## config.mk

```make
export PLATFORM = ihp-sg13g2
export DESIGN_NAME = gray_seq_ctrl
export DESIGN_NICKNAME = d
export VERILOG_FILES = /design/src/rtl/gray_seq_ctrl.sv
export SDC_FILE = /design/constraint.sdc
export NUM_CORES = 1
export LEC_CHECK = 0
export BUFFER_PORTS_ARGS = -buffer_cell sg13g2_buf_4
export CORE_UTILIZATION = 55
export CTS_CLUSTER_SIZE = 6
export DETAILED_ROUTE_END_ITERATION = 6
export HOLD_SLACK_MARGIN = 0.02
export PLACE_DENSITY = 0.79
export SYNTH_ARGS = -nofsm -noshare
export SYNTH_HDL_FRONTEND = slang
export SYNTH_SLANG_ARGS = --single-unit
```

## constraint.sdc

```tcl
create_clock -name clk -period 1.42 [get_ports clk]
set_input_delay 0.284 -clock clk [delete_from_list [all_inputs] [get_ports clk]]
set_output_delay 0.284 -clock clk [all_outputs]
set_load 0.1 [all_outputs]
```

## src/rtl/gray_seq_ctrl.sv

```systemverilog
// Counted Gray-code sequencer. It steps a binary count up or down once per
// un-paused RUN cycle and publishes the registered Gray encoding.
module gray_seq_ctrl #(
    parameter int WIDTH  = 4,
    parameter int STEP_W = 8
) (
    input  logic              clk,
    input  logic              reset,
    input  logic              start,
    input  logic [STEP_W-1:0] steps,
    input  logic              dir,
    input  logic              pause,
    input  logic              clr,
    output logic [WIDTH-1:0]  gray_out,
    output logic [WIDTH-1:0]  bin_out,
    output logic              busy,
    output logic              step,
    output logic              done
);

    typedef enum logic [1:0] {
        S_IDLE,
        S_RUN,
        S_DONE
    } state_t;

    state_t              state_q, state_d;
    logic [WIDTH-1:0]    bin_q, bin_d;
    logic [WIDTH-1:0]    gray_q, gray_d;
    logic [STEP_W-1:0]   rem_q, rem_d;
    logic                dir_q, dir_d;
    logic                busy_q, busy_d;
    logic                step_q, step_d;
    logic                done_q, done_d;

    always_comb begin
        state_d = state_q;
        bin_d   = bin_q;
        rem_d   = rem_q;
        dir_d   = dir_q;
        step_d  = 1'b0;
        done_d  = 1'b0;
        case (state_q)
            S_IDLE: begin
                if (start) begin
                    if (steps != '0) begin
                        rem_d   = steps;
                        dir_d   = dir;
                        state_d = S_RUN;
                    end else begin
                        state_d = S_DONE;
                    end
                end else if (clr) begin
                    bin_d = '0;
                end
            end
            S_RUN: begin
                if (!pause) begin
                    bin_d  = dir_q ? (bin_q - WIDTH'(1)) : (bin_q + WIDTH'(1));
                    rem_d  = rem_q - STEP_W'(1);
                    step_d = 1'b1;
                    if (rem_q == STEP_W'(1)) begin
                        state_d = S_DONE;
                    end
                end
            end
            S_DONE: begin
                // Registered below, so the pulse lands one cycle after DONE.
                done_d  = 1'b1;
                state_d = S_IDLE;
            end
            default: begin
                state_d = S_IDLE;
            end
        endcase
        gray_d = bin_d ^ (bin_d >> 1);
        busy_d = (state_d == S_RUN);
    end

    always_ff @(posedge clk) begin
        if (reset) begin
            state_q <= S_IDLE;
            bin_q   <= '0;
            gray_q  <= '0;
            rem_q   <= '0;
            dir_q   <= 1'b0;
            busy_q  <= 1'b0;
            step_q  <= 1'b0;
            done_q  <= 1'b0;
        end else begin
            state_q <= state_d;
            bin_q   <= bin_d;
            gray_q  <= gray_d;
            rem_q   <= rem_d;
            dir_q   <= dir_d;
            busy_q  <= busy_d;
            step_q  <= step_d;
            done_q  <= done_d;
        end
    end

    assign gray_out = gray_q;
    assign bin_out  = bin_q;
    assign busy     = busy_q;
    assign step     = step_q;
    assign done     = done_q;

    // A Gray step must flip exactly one output bit.
    assert property (@(posedge clk) disable iff (reset)
        step_q |-> ($countones(gray_q ^ $past(gray_q)) == 1));

endmodule

```

==> flow_metrics.py, run 1 <==
metrics = {
    "run_status": {
        "status": "finished clean",
    },
    "run": {
        "cap_violations": 0,
    },
    "route": {
        "antenna_left": 0,
        "drc": 0,
        "drtIter0Drc": 164,
        "vias": 1282,
        "wl_per_cell_um": 21.4,
        "wl_um": 4480,
        "viasPerCell": 6.13,
        "drtPass1Iterations": 4,
    },
    "synthesis": {
        "synth_top_area_frac": 0.415,
        "synth_cell_types": 33,
        "ys_ff_latch": 20,
        "synth_warnings": 1,
        "synth_area_sq_mm": 0.00236,
        "synth.area.top_cells": "dfrbpq_1 41%, a21oi_1 6.1%, mux2_1 5.4%",
        "synth_top_area_cell": "dfrbpq_1",
        "syn_inst": 159,
        "avgSynthCellArea_sq_um": 14.9,
        "synth-seq-area-share": 0.415,
    },
    "power": {
        "intPower_mw": 0.960,
        "switching_share": 0.225,
        "powerDensity_mw_per_mm2": 431,
        "p_sw_mw": 0.278,
        "total_power_mw": 1.24,
        "p_leak_nw": 84.2,
        "vdd_ir_drop_max_v": 0.00356,
        "combPwrFrac": 0.187,
        "p_clk_frac": 0.150,
        "seq_power_share": 0.663,
    },
    "floorplan": {
        "io_pins": 25,
        "row_count": 16,
        "die_y_um": 101,
        "die_w_um": 101,
        "die-area_sq_mm": 0.0101,
        "well_tap_count": 0,
        "core-area_sq_mm": 0.00392,
        "start_util": 0.603,
    },
    "critical_path": {
        "crit_path_max_fanout": 5,
        "cp_slowest_cell": "nor4_1",
        "worstSetupPathType": "flop to flop",
        "worstPathRequired_ps": 1480,
        "worstPathArrival_ps": 1190,
        "crit_chain": "nor4_1 > and2_1 > nand4_1 > o21ai_1 > a221oi_1",
        "worstSetupStartpointType": "flop",
        "cpPeakStageDelay_ps": 280,
        "critPathCaptureType": "flop",
        "path_buf_inv": 0,
        "crit_family": "simple AND/OR/NAND/NOR gates",
    },
    "placed_design": {
        "numPortBuffers": 24,
        "dp_hpwl_um": 3600,
        "place_ws_ps": 122,
        "place_congestion": 0.494,
    },
    "clocking": {
        "cts_setup_buffers": 0,
        "numCtsBuffers": 5,
        "cts_tree": "done",
        "htree_levels": 2,
        "cts.clk_slew.worst_paths_ps": 60,
        "cts-root-buf": "buf_2",
        "clkLatencyLatePin_ps": 190,
        "cts_num_sinks": 20,
        "cts_resized": 0,
        "cts_hold_buffers": 0,
        "ctsLongestPathBuffers": 2,
    },
    "timing": {
        "drv_fanout": 0,
        "fin_skew_ps": 6.96,
        "fmax_mhz": 886,
        "tightestPinTransition_ps": 282,
        "slew_headroom": 0.887,
        "setup_viol": 0,
        "rsz0062_at_grt": "false",
        "holdWs_ps": 254,
        "timing.final.ws_setup_ps": 291,
        "period_share": 0.795,
        "hold_violations": 0,
        "period_minus_slack_ps": 1130,
        "slew_violations": 0,
        "fin_tns_setup_ps": 0,
    },
    "finish": {
        "n_antenna_cell": 0,
        "syn2layout_area_growth_pct": 21.7,
        "fillers": 174,
        "final_layout_size_suffix_gt1_frac": 0.172,
        "final_common_cell": "buf_4",
        "final_util": 0.734,
        "final_cell_mix": "24 x buf_4, 20 x dfrbpq_1, 20 x tiehi",
        "layout.nets": 225,
    },
    "grt": {
        "grt_pass1_vias": 1247,
        "antenna_found_initial": 0,
        "grt.metal4_usage": 0.00891,
        "busiest_layer": "Metal2",
        "grt_start_max_net_pins": 9,
        "use_metal2": 0.179,
        "use_metal3": 0.0986,
        "grt_first_pass_wirelength_um": 7390,
        "grt_overflow": 0,
        "track_usage": 0.0689,
    },
    "worst_hold_path": {
        "hold_class": "input pin to flop",
    },
}
==> sequential cells by signal (all words and copies together) (netlist names) <==
| register | count |
|---|---|
| done | 1 |
| gray_out | 3 |
| step | 1 |
| dir_q | 1 |
| bin_out | 4 |
| state_q | 2 |
| rem_q | 8 |
==> power by group through the flow <==
stage / combinational (mW) / clock, mW / sequential (mW)
after floorplan: 0.134 / 0 / 0.862
after global routing: 0.253 / 0.218 / 0.823
after detailed placement: 0.227 / 0 / 0.833
after global placement: 0.222 / 0 / 0.833
after CTS: 0.229 / 0.194 / 0.820
final: 0.232 / 0.186 / 0.821
==> cell usage after synthesis <==
| cell type | n |
|---|---|
| a21o_1 | 2 |
| a21oi_1 | 16 |
| a21oi_2 | 1 |
| a221oi_1 | 4 |
| a22oi_1 | 4 |
| and2_1 | 6 |
| and3_1 | 1 |
| buf_1 | 4 |
| buf_2 | 1 |
| buf_4 | 2 |
| buf_8 | 1 |
| dfrbpq_1 | 20 |
| inv_1 | 7 |
| mux2_1 | 7 |
| nand2_1 | 16 |
| nand2_2 | 1 |
| nand2b_1 | 4 |
| nand2b_2 | 1 |
| nand3_1 | 8 |
| nand3b_1 | 1 |
| nand4_1 | 3 |
| nor2_1 | 12 |
| nor2_2 | 1 |
| nor2b_1 | 5 |
| nor3_1 | 6 |
| nor4_1 | 3 |
| nor4_2 | 2 |
| o21ai_1 | 12 |
| or2_1 | 2 |
| or2_2 | 1 |
| tiehi | 1 |
| xnor2_1 | 2 |
| xor2_1 | 2 |
==> worst register-to-register path: stages, from the launching register on <==
cell      delay (ps)
dfrbpq_1         220
nor4_1           280
and2_1           200
nand4_1          140
o21ai_1           70
a221oi_1         100
==> cell type report <==
type / count / area, sq um / share of cell area
multi-input combinational: 123 / 1250 / 0.433
inverter: 7 / 38.1 / 0.0132
tie: 20 / 145 / 0.0505
clock buffer: 5 / 45.4 / 0.0158
sequential: 20 / 980 / 0.341
timing repair buffer: 34 / 421 / 0.146
==> final timing paths <==
path / start / end / slack, ps / cells after the start
hold reg to reg: rem_q[4]$_SDFFE_PP0P_ / rem_q[4]$_SDFFE_PP0P_ / 330 / 2
hold / removal: reset / done$_SDFF_PP0_ / 250 / 2
setup / recovery: rem_q[1]$_SDFFE_PP0P_ / rem_q[6]$_SDFFE_PP0P_ / 290 / 5
setup reg to reg: rem_q[1]$_SDFFE_PP0P_ / rem_q[6]$_SDFFE_PP0P_ / 290 / 5
==> layer usage <==
| metal | up-vias | wire length [um] |
|---|---|---|
| Metal2 | 554 | 2330 |
| Metal5 | - | 0 |
| Metal1 | 656 | - |
| Metal3 | 72 | 1760 |
| Metal4 | 0 | 391 |
==> through the flow <==
step | cell area (sq um) | instances
floorplan | 2500 | 178
global placement | 2830 | 204
detailed placement | 2830 | 204
CTS | 2880 | 209
global route | 2880 | 209
finish | 2880 | 209
==> kinds of logic after synthesis <==
logic type,Yosys count,share of synthesized area
and+or+nand+nor,73,0.282
buffers and inverters,15,0.0545
other,1,0.00307
AOI/OAI and AO/OA,39,0.167
muxes,7,0.0538
DFF,20,0.415
xor gates and xnor gates,4,0.0246
Note: power is estimated with default switching activity, not from simulation.
==> run 2, diff against run 1 <==
--- a/config.mk
+++ b/config.mk
@@ -6,11 +6,11 @@
 export NUM_CORES = 1
 export LEC_CHECK = 0
 export BUFFER_PORTS_ARGS = -buffer_cell sg13g2_buf_4
-export CORE_UTILIZATION = 55
+export CORE_UTILIZATION = 51
 export CTS_CLUSTER_SIZE = 6
 export DETAILED_ROUTE_END_ITERATION = 6
 export HOLD_SLACK_MARGIN = 0.02
-export PLACE_DENSITY = 0.79
+export PLACE_DENSITY = 0.76
 export SYNTH_ARGS = -nofsm -noshare
 export SYNTH_HDL_FRONTEND = slang
 export SYNTH_SLANG_ARGS = --single-unit
==> constraint.sdc (replaced) <==
create_clock -name clk -period 0.9 [get_ports clk]
set_input_delay 0.18 -clock clk [delete_from_list [all_inputs] [get_ports clk]]
set_output_delay 0.18 -clock clk [all_outputs]
set_load 0.1 [all_outputs]
==> run 2 against run 1 <==
Net effect: the flow now finishes with violations (setup timing); first-iteration DRC count grew 11%; sequential share of layout area shrank 7.1 points; final cell count grew 30%; die area rose by 5.1%; register-to-register slack lost 380 ps; utilization increased by 12 points; non-clock buffer count rose by 59; count of clock-buffer cells in the layout is 3 higher; combinational power rose by 140%.
==> flow_metrics.py, run 2 (synthesis gave the netlist of run 1 again) <==
metrics = {
    "timing": {
        "period_share": 1.10,
        "rsz0062_at_grt": "true",
        "timing.final.ws_setup_ps": -90.7,
        "hold_violations": 0,
        "slew_headroom": 0.927,
        "fin_skew_ps": 7.95,
        "tightestPinTransition_ps": 182,
        "slew_violations": 0,
        "period_minus_slack_ps": 991,
        "drv_fanout": 0,
        "fmax_mhz": 1010,
        "setup_viol": 15,
    },
    "finish": {
        "max_flop_register": "rem_q",
        "final_util": 0.849,
        "multi_input_area_sq_mm": 0.00139,
        "final_common_cell": "buf_1",
        "n_antenna_cell": 0,
        "final_cell_mix": "50 x buf_1, 22 x buf_4, 20 x tiehi",
        "seqCellArea_sq_um": 996,
        "final_cell_area_sq_mm": 0.00369,
        "syn2layout_area_growth_pct": 56.4,
        "fillers": 161,
        "largest_register_ffs": 8,
        "final_layout_size_suffix_gt1_frac": 0.358,
        "layout.nets": 284,
    },
    "critical_path": {
        "ff2ff_path_depth": 6,
        "path_buf_inv": 1,
        "rrSetupSlack_ps": -90,
        "worstSetupPathType": "flop to flop",
        "worstPathRequired_ps": 980,
        "crit_family": "compound AO/OA/AOI/OAI gates",
        "rr_startpoint": "state_q[0]$_SDFF_PP0_",
        "r2r-end": "rem_q[2]$_SDFFE_PP0P_",
        "crit_top_cell": "a21oi_2",
        "crit_path_max_fanout": 5,
        "worstPathArrival_ps": 1070,
        "crit_chain": "nor2b_1 > and2_2 > buf_8 > a21oi_2 > o21ai_1 > a21oi_2",
        "critPathCaptureType": "flop",
        "worstSetupStartpointType": "flop",
        "cp_slowest_cell": "dfrbpq_2",
        "cpPeakStageDelay_ps": 220,
    },
    "clocking": {
        "cts-root-buf": "buf_2",
        "htree_levels": 2,
        "numCtsBuffers": 5,
        "cts_tree": "done",
        "ctsLongestPathBuffers": 2,
        "clkLatencyLatePin_ps": 200,
        "cts.clk_slew.worst_paths_ps": 60,
        "cts_num_sinks": 20,
    },
    "floorplan": {
        "core-area_sq_mm": 0.00435,
        "die-area_sq_mm": 0.0106,
        "well_tap_count": 0,
        "row_count": 17,
        "die_y_um": 103,
        "start_util": 0.543,
        "io_pins": 25,
        "die_w_um": 103,
    },
    "placed_design": {
        "numPortBuffers": 24,
        "dp_hpwl_um": 4000,
        "place_congestion": 0.485,
        "place_area_sq_mm": 0.00320,
    },
    "run": {
        "cap_violations": 0,
    },
    "grt": {
        "track_usage": 0.0735,
        "grt_start_max_net_pins": 9,
        "grt_first_pass_wirelength_um": 8650,
        "grt_pass1_vias": 1473,
        "antenna_found_initial": 0,
        "grt_overflow": 0,
    },
    "power": {
        "vdd_ir_drop_max_v": 0.0126,
        "powerDensity_mw_per_mm2": 596,
        "p_leak_nw": 74.5,
    },
    "route": {
        "viasPerCell": 5.57,
        "drtPass1Iterations": 4,
        "wl_um": 5740,
        "drc": 0,
        "vias": 1509,
        "antenna_left": 0,
        "drtIter0Drc": 182,
        "wl_per_cell_um": 21.2,
    },
    "worst_hold_path": {
        "hold_depth": 2,
        "worst_hold_startpoint": "reset",
        "holdPathEnd": "rem_q[7]$_SDFFE_PP0P_",
        "hold_class": "input pin to flop",
    },
    "run_status": {
        "violations": "setup timing",
        "status": "finished with violations",
    },
}
-- run 2: timing repair --
item                                    CTS  global route
pin swaps                                17            18
resized for setup                        32            32
endpoints found under the setup margin   20            22
setup buffers                             8             5
hold buffers                              0             0
-- run 2: stage by stage --
step	hold WS [ps]	setup slack, ps	total power [mW]	TNS, ps	cells
after floorplan	247	-228	1.58	-1920	178
after global placement	289	-104	1.73	-971	252
after detailed placement	294	-139	1.74	-1430	252
after CTS	129	-40.6	2.13	-207	268
after global routing	111	-139	2.30	-1600	271
final	133	-90.7	2.20	-660	271
-- run 2: metal layers --
| layer | wire length, um | up-vias | global-route usage |
|---|---|---|---|
| Metal1 | - | 777 | - |
| Metal2 | 3190 | 650 | 0.205 |
| Metal3 | 1970 | 82 | 0.0951 |
| Metal4 | 572 | 0 | 0.0106 |
| Metal5 | 0 | - | 0 |
-- run 2: worst max path at each step --
stage                          start                    end  slack (ps)  depth (start not counted)
4_1_cts        rem_q[4]$_SDFFE_PP0P_  rem_q[5]$_SDFFE_PP0P_         -40                          6
2_1_floorplan  state_q[0]$_SDFF_PP0_  rem_q[0]$_SDFFE_PP0P_        -230                          6
3_5_place_dp                steps[2]  rem_q[5]$_SDFFE_PP0P_        -140                          6
6_report       state_q[0]$_SDFF_PP0_  rem_q[2]$_SDFFE_PP0P_         -90                          6
5_1_grt        rem_q[2]$_SDFFE_PP0P_  rem_q[5]$_SDFFE_PP0P_        -140                          6
3_3_place_gp                steps[2]  rem_q[5]$_SDFFE_PP0P_        -100                          6
-- run 2: layout make-up --
| type | instances | area share |
|---|---|---|
| repair buffers | 93 | 0.287 |
| flip-flops and latches | 20 | 0.270 |
| multi-input cells | 123 | 0.376 |
| tie cells | 20 | 0.0393 |
| clock buffers | 8 | 0.0182 |
| inverters | 7 | 0.0103 |
-- run 2: power by group --
| part | internal (mW) | switching [mW] |
|---|---|---|
| sequential | 1.27 | 0.0332 |
| clock | 0.148 | 0.193 |
| combinational | 0.264 | 0.295 |
| total | 1.68 | 0.522 |
==> run 3, diff against run 2 <==
--- a/config.mk
+++ b/config.mk
@@ -6,11 +6,13 @@
 export NUM_CORES = 1
 export LEC_CHECK = 0
 export BUFFER_PORTS_ARGS = -buffer_cell sg13g2_buf_4
-export CORE_UTILIZATION = 51
+export CORE_MARGIN = 20
+export CORE_UTILIZATION = 52
+export CTS_BUF_LIST = sg13g2_buf_2
 export CTS_CLUSTER_SIZE = 6
 export DETAILED_ROUTE_END_ITERATION = 6
 export HOLD_SLACK_MARGIN = 0.02
-export PLACE_DENSITY = 0.76
+export PLACE_DENSITY = 0.78
 export SYNTH_ARGS = -nofsm -noshare
 export SYNTH_HDL_FRONTEND = slang
 export SYNTH_SLANG_ARGS = --single-unit
==> run 3 against run 2 <==
Net effect: the run still ends with setup timing unresolved; highest routed layer unchanged; worst setup slack improved by 18 ps; sequential power about the same; sequential share of layout area increased by 0.85 points; fmax increased by 1.9%; final cell count decreased by 1.1%; clock skew increased by 5.1 ps; global-route usage decreased by 0.25 points; hold slack about the same; critical endpoint is now gray_out[2]$_SDFF_PP0_; clock power increased by 5%.
==> flow_metrics.py, run 3 (synthesis gave the netlist of run 1 again) <==
metrics = {
    "floorplan": {
        "start_util": 0.547,
        "row_count": 17,
        "die-area_sq_mm": 0.0115,
        "io_pins": 25,
        "well_tap_count": 0,
        "die_w_um": 107,
        "die_y_um": 107,
        "core-area_sq_mm": 0.00432,
    },
    "timing": {
        "fin_skew_ps": 13.0,
        "drv_fanout": 0,
        "slew_violations": 0,
        "setup_viol": 16,
        "fin_tns_setup_ps": -651,
        "fmax_mhz": 1030,
        "rsz0062_at_grt": "true",
        "timing.final.ws_setup_ps": -72.3,
        "slew_headroom": 0.925,
        "hold_violations": 0,
        "period_share": 1.08,
        "tightestPinTransition_ps": 189,
        "period_minus_slack_ps": 972,
    },
    "power": {
        "intPower_mw": 1.68,
        "vdd_ir_drop_max_v": 0.00746,
        "powerDensity_mw_per_mm2": 615,
        "switching_share": 0.238,
        "p_sw_mw": 0.525,
        "seq_power_share": 0.589,
        "combPwrFrac": 0.248,
        "p_leak_nw": 78.1,
        "p_clk_frac": 0.162,
    },
    "worst_hold_path": {
        "hold_class": "input pin to flop",
    },
    "route": {
        "wl_um": 5630,
        "antenna_left": 0,
        "vias": 1589,
        "drc": 0,
        "drtIter0Drc": 169,
        "drtPass1Iterations": 4,
        "viasPerCell": 5.93,
        "wl_per_cell_um": 21.0,
    },
    "clocking": {
        "ctsLongestPathBuffers": 2,
        "cts_tree": "done",
        "cts.clk_slew.worst_paths_ps": 70,
        "numCtsBuffers": 5,
        "cts_num_sinks": 20,
        "clkLatencyLatePin_ps": 210,
        "cts-root-buf": "buf_2",
        "htree_levels": 2,
        "cts_hold_buffers": 0,
    },
    "critical_path": {
        "worstPathRequired_ps": 970,
        "worstSetupStartpointType": "flop",
        "rrSetupSlack_ps": -70,
        "startpoint": "state_q[0]$_SDFF_PP0_",
        "rr_startpoint": "state_q[0]$_SDFF_PP0_",
        "r2r-end": "gray_out[2]$_SDFF_PP0_",
        "crit_path_max_fanout": 6,
        "worstPathArrival_ps": 1040,
        "cp-endpoint": "gray_out[2]$_SDFF_PP0_",
        "ff2ff_path_depth": 6,
        "worstSetupPathType": "flop to flop",
        "critPathCaptureType": "flop",
    },
    "run": {
        "cap_violations": 0,
    },
    "grt": {
        "antenna_found_initial": 0,
        "track_usage": 0.0710,
        "grt_overflow": 0,
        "grt_pass1_vias": 1523,
        "grt_first_pass_wirelength_um": 8940,
        "grt_start_max_net_pins": 9,
    },
    "placed_design": {
        "place_area_sq_mm": 0.00317,
        "place_congestion": 0.496,
        "numPortBuffers": 24,
        "dp_hpwl_um": 4140,
    },
    "finish": {
        "final_cell_area_sq_mm": 0.00358,
        "max_flop_register": "rem_q",
        "final_layout_size_suffix_gt1_frac": 0.336,
        "n_antenna_cell": 0,
        "layout.nets": 282,
        "syn2layout_area_growth_pct": 51.6,
        "largest_register_ffs": 8,
        "final_cell_mix": "51 x buf_1, 22 x buf_4, 20 x tiehi",
        "final_common_cell": "buf_1",
    },
    "run_status": {
        "violations": "setup timing",
        "status": "finished with violations",
    },
}
## run 3: final cells by class
class	count	area (sq um)
tie	20	145
clock buffer	7	63.5
fill	150	737
multi-input combinational	123	1370
inverter	7	38.1
sequential	20	996
timing repair buffer	91	969
## run 3: power groups by stage
stage / clock, mW / sequential (mW) / combinational (mW)
global route: 0.407 / 1.30 / 0.587
detailed placement: 0 / 1.31 / 0.429
floorplan: 0 / 1.36 / 0.214
global placement: 0 / 1.31 / 0.415
CTS: 0.368 / 1.30 / 0.497
finish: 0.358 / 1.30 / 0.547
## run 3: worst min path at each step
stage / start / endpoint / slack, ps / depth (start not counted)
floorplan: pause / step$_SDFF_PP0_ / 250 / 1
global placement: rem_q[7]$_SDFFE_PP0P_ / rem_q[7]$_SDFFE_PP0P_ / 290 / 2
detailed placement: rem_q[7]$_SDFFE_PP0P_ / rem_q[7]$_SDFFE_PP0P_ / 310 / 2
CTS: reset / rem_q[6]$_SDFFE_PP0P_ / 120 / 2
global route: reset / rem_q[7]$_SDFFE_PP0P_ / 110 / 2
finish: reset / rem_q[6]$_SDFFE_PP0P_ / 130 / 2
## run 3: worst max-delay path: stages, from the launching register on
cell and delay (ps):
dfrbpq_2 230, buf_8 90, nor2_2 60, and2_2 130, mux2_1 110, nand4_1 130, a21oi_1 90
## run 3: per-layer routing
metal,wire (um),share of wire,vias to the layer above,global-route usage
Metal5,0,0,-,0
Metal4,405,0.072,0,0.00650
Metal3,2210,0.39,89,0.0989
Metal2,3020,0.54,726,0.192
Metal1,-,-,774,-
## run 3: repair_timing
item                       in CTS  in global routing
setup buffers                   6                  9
resized for setup              35                 14
setup endpoints to repair      18                 20
pin swaps                      13                 24
## run 3: per-stage QoR
step / worst slack, ps / total power [mW] / hold slack (ps) / std cells / util
2_1_floorplan: -228 / 1.58 / 247 / 178 / -
3_3_place_gp: -129 / 1.73 / 289 / 248 / 0.735
3_5_place_dp: -205 / 1.74 / 308 / 248 / 0.735
4_1_cts: -73.2 / 2.16 / 122 / 261 / 0.801
5_1_grt: -134 / 2.29 / 111 / 268 / 0.829
6_report: -72.3 / 2.20 / 133 / 268 / 0.829
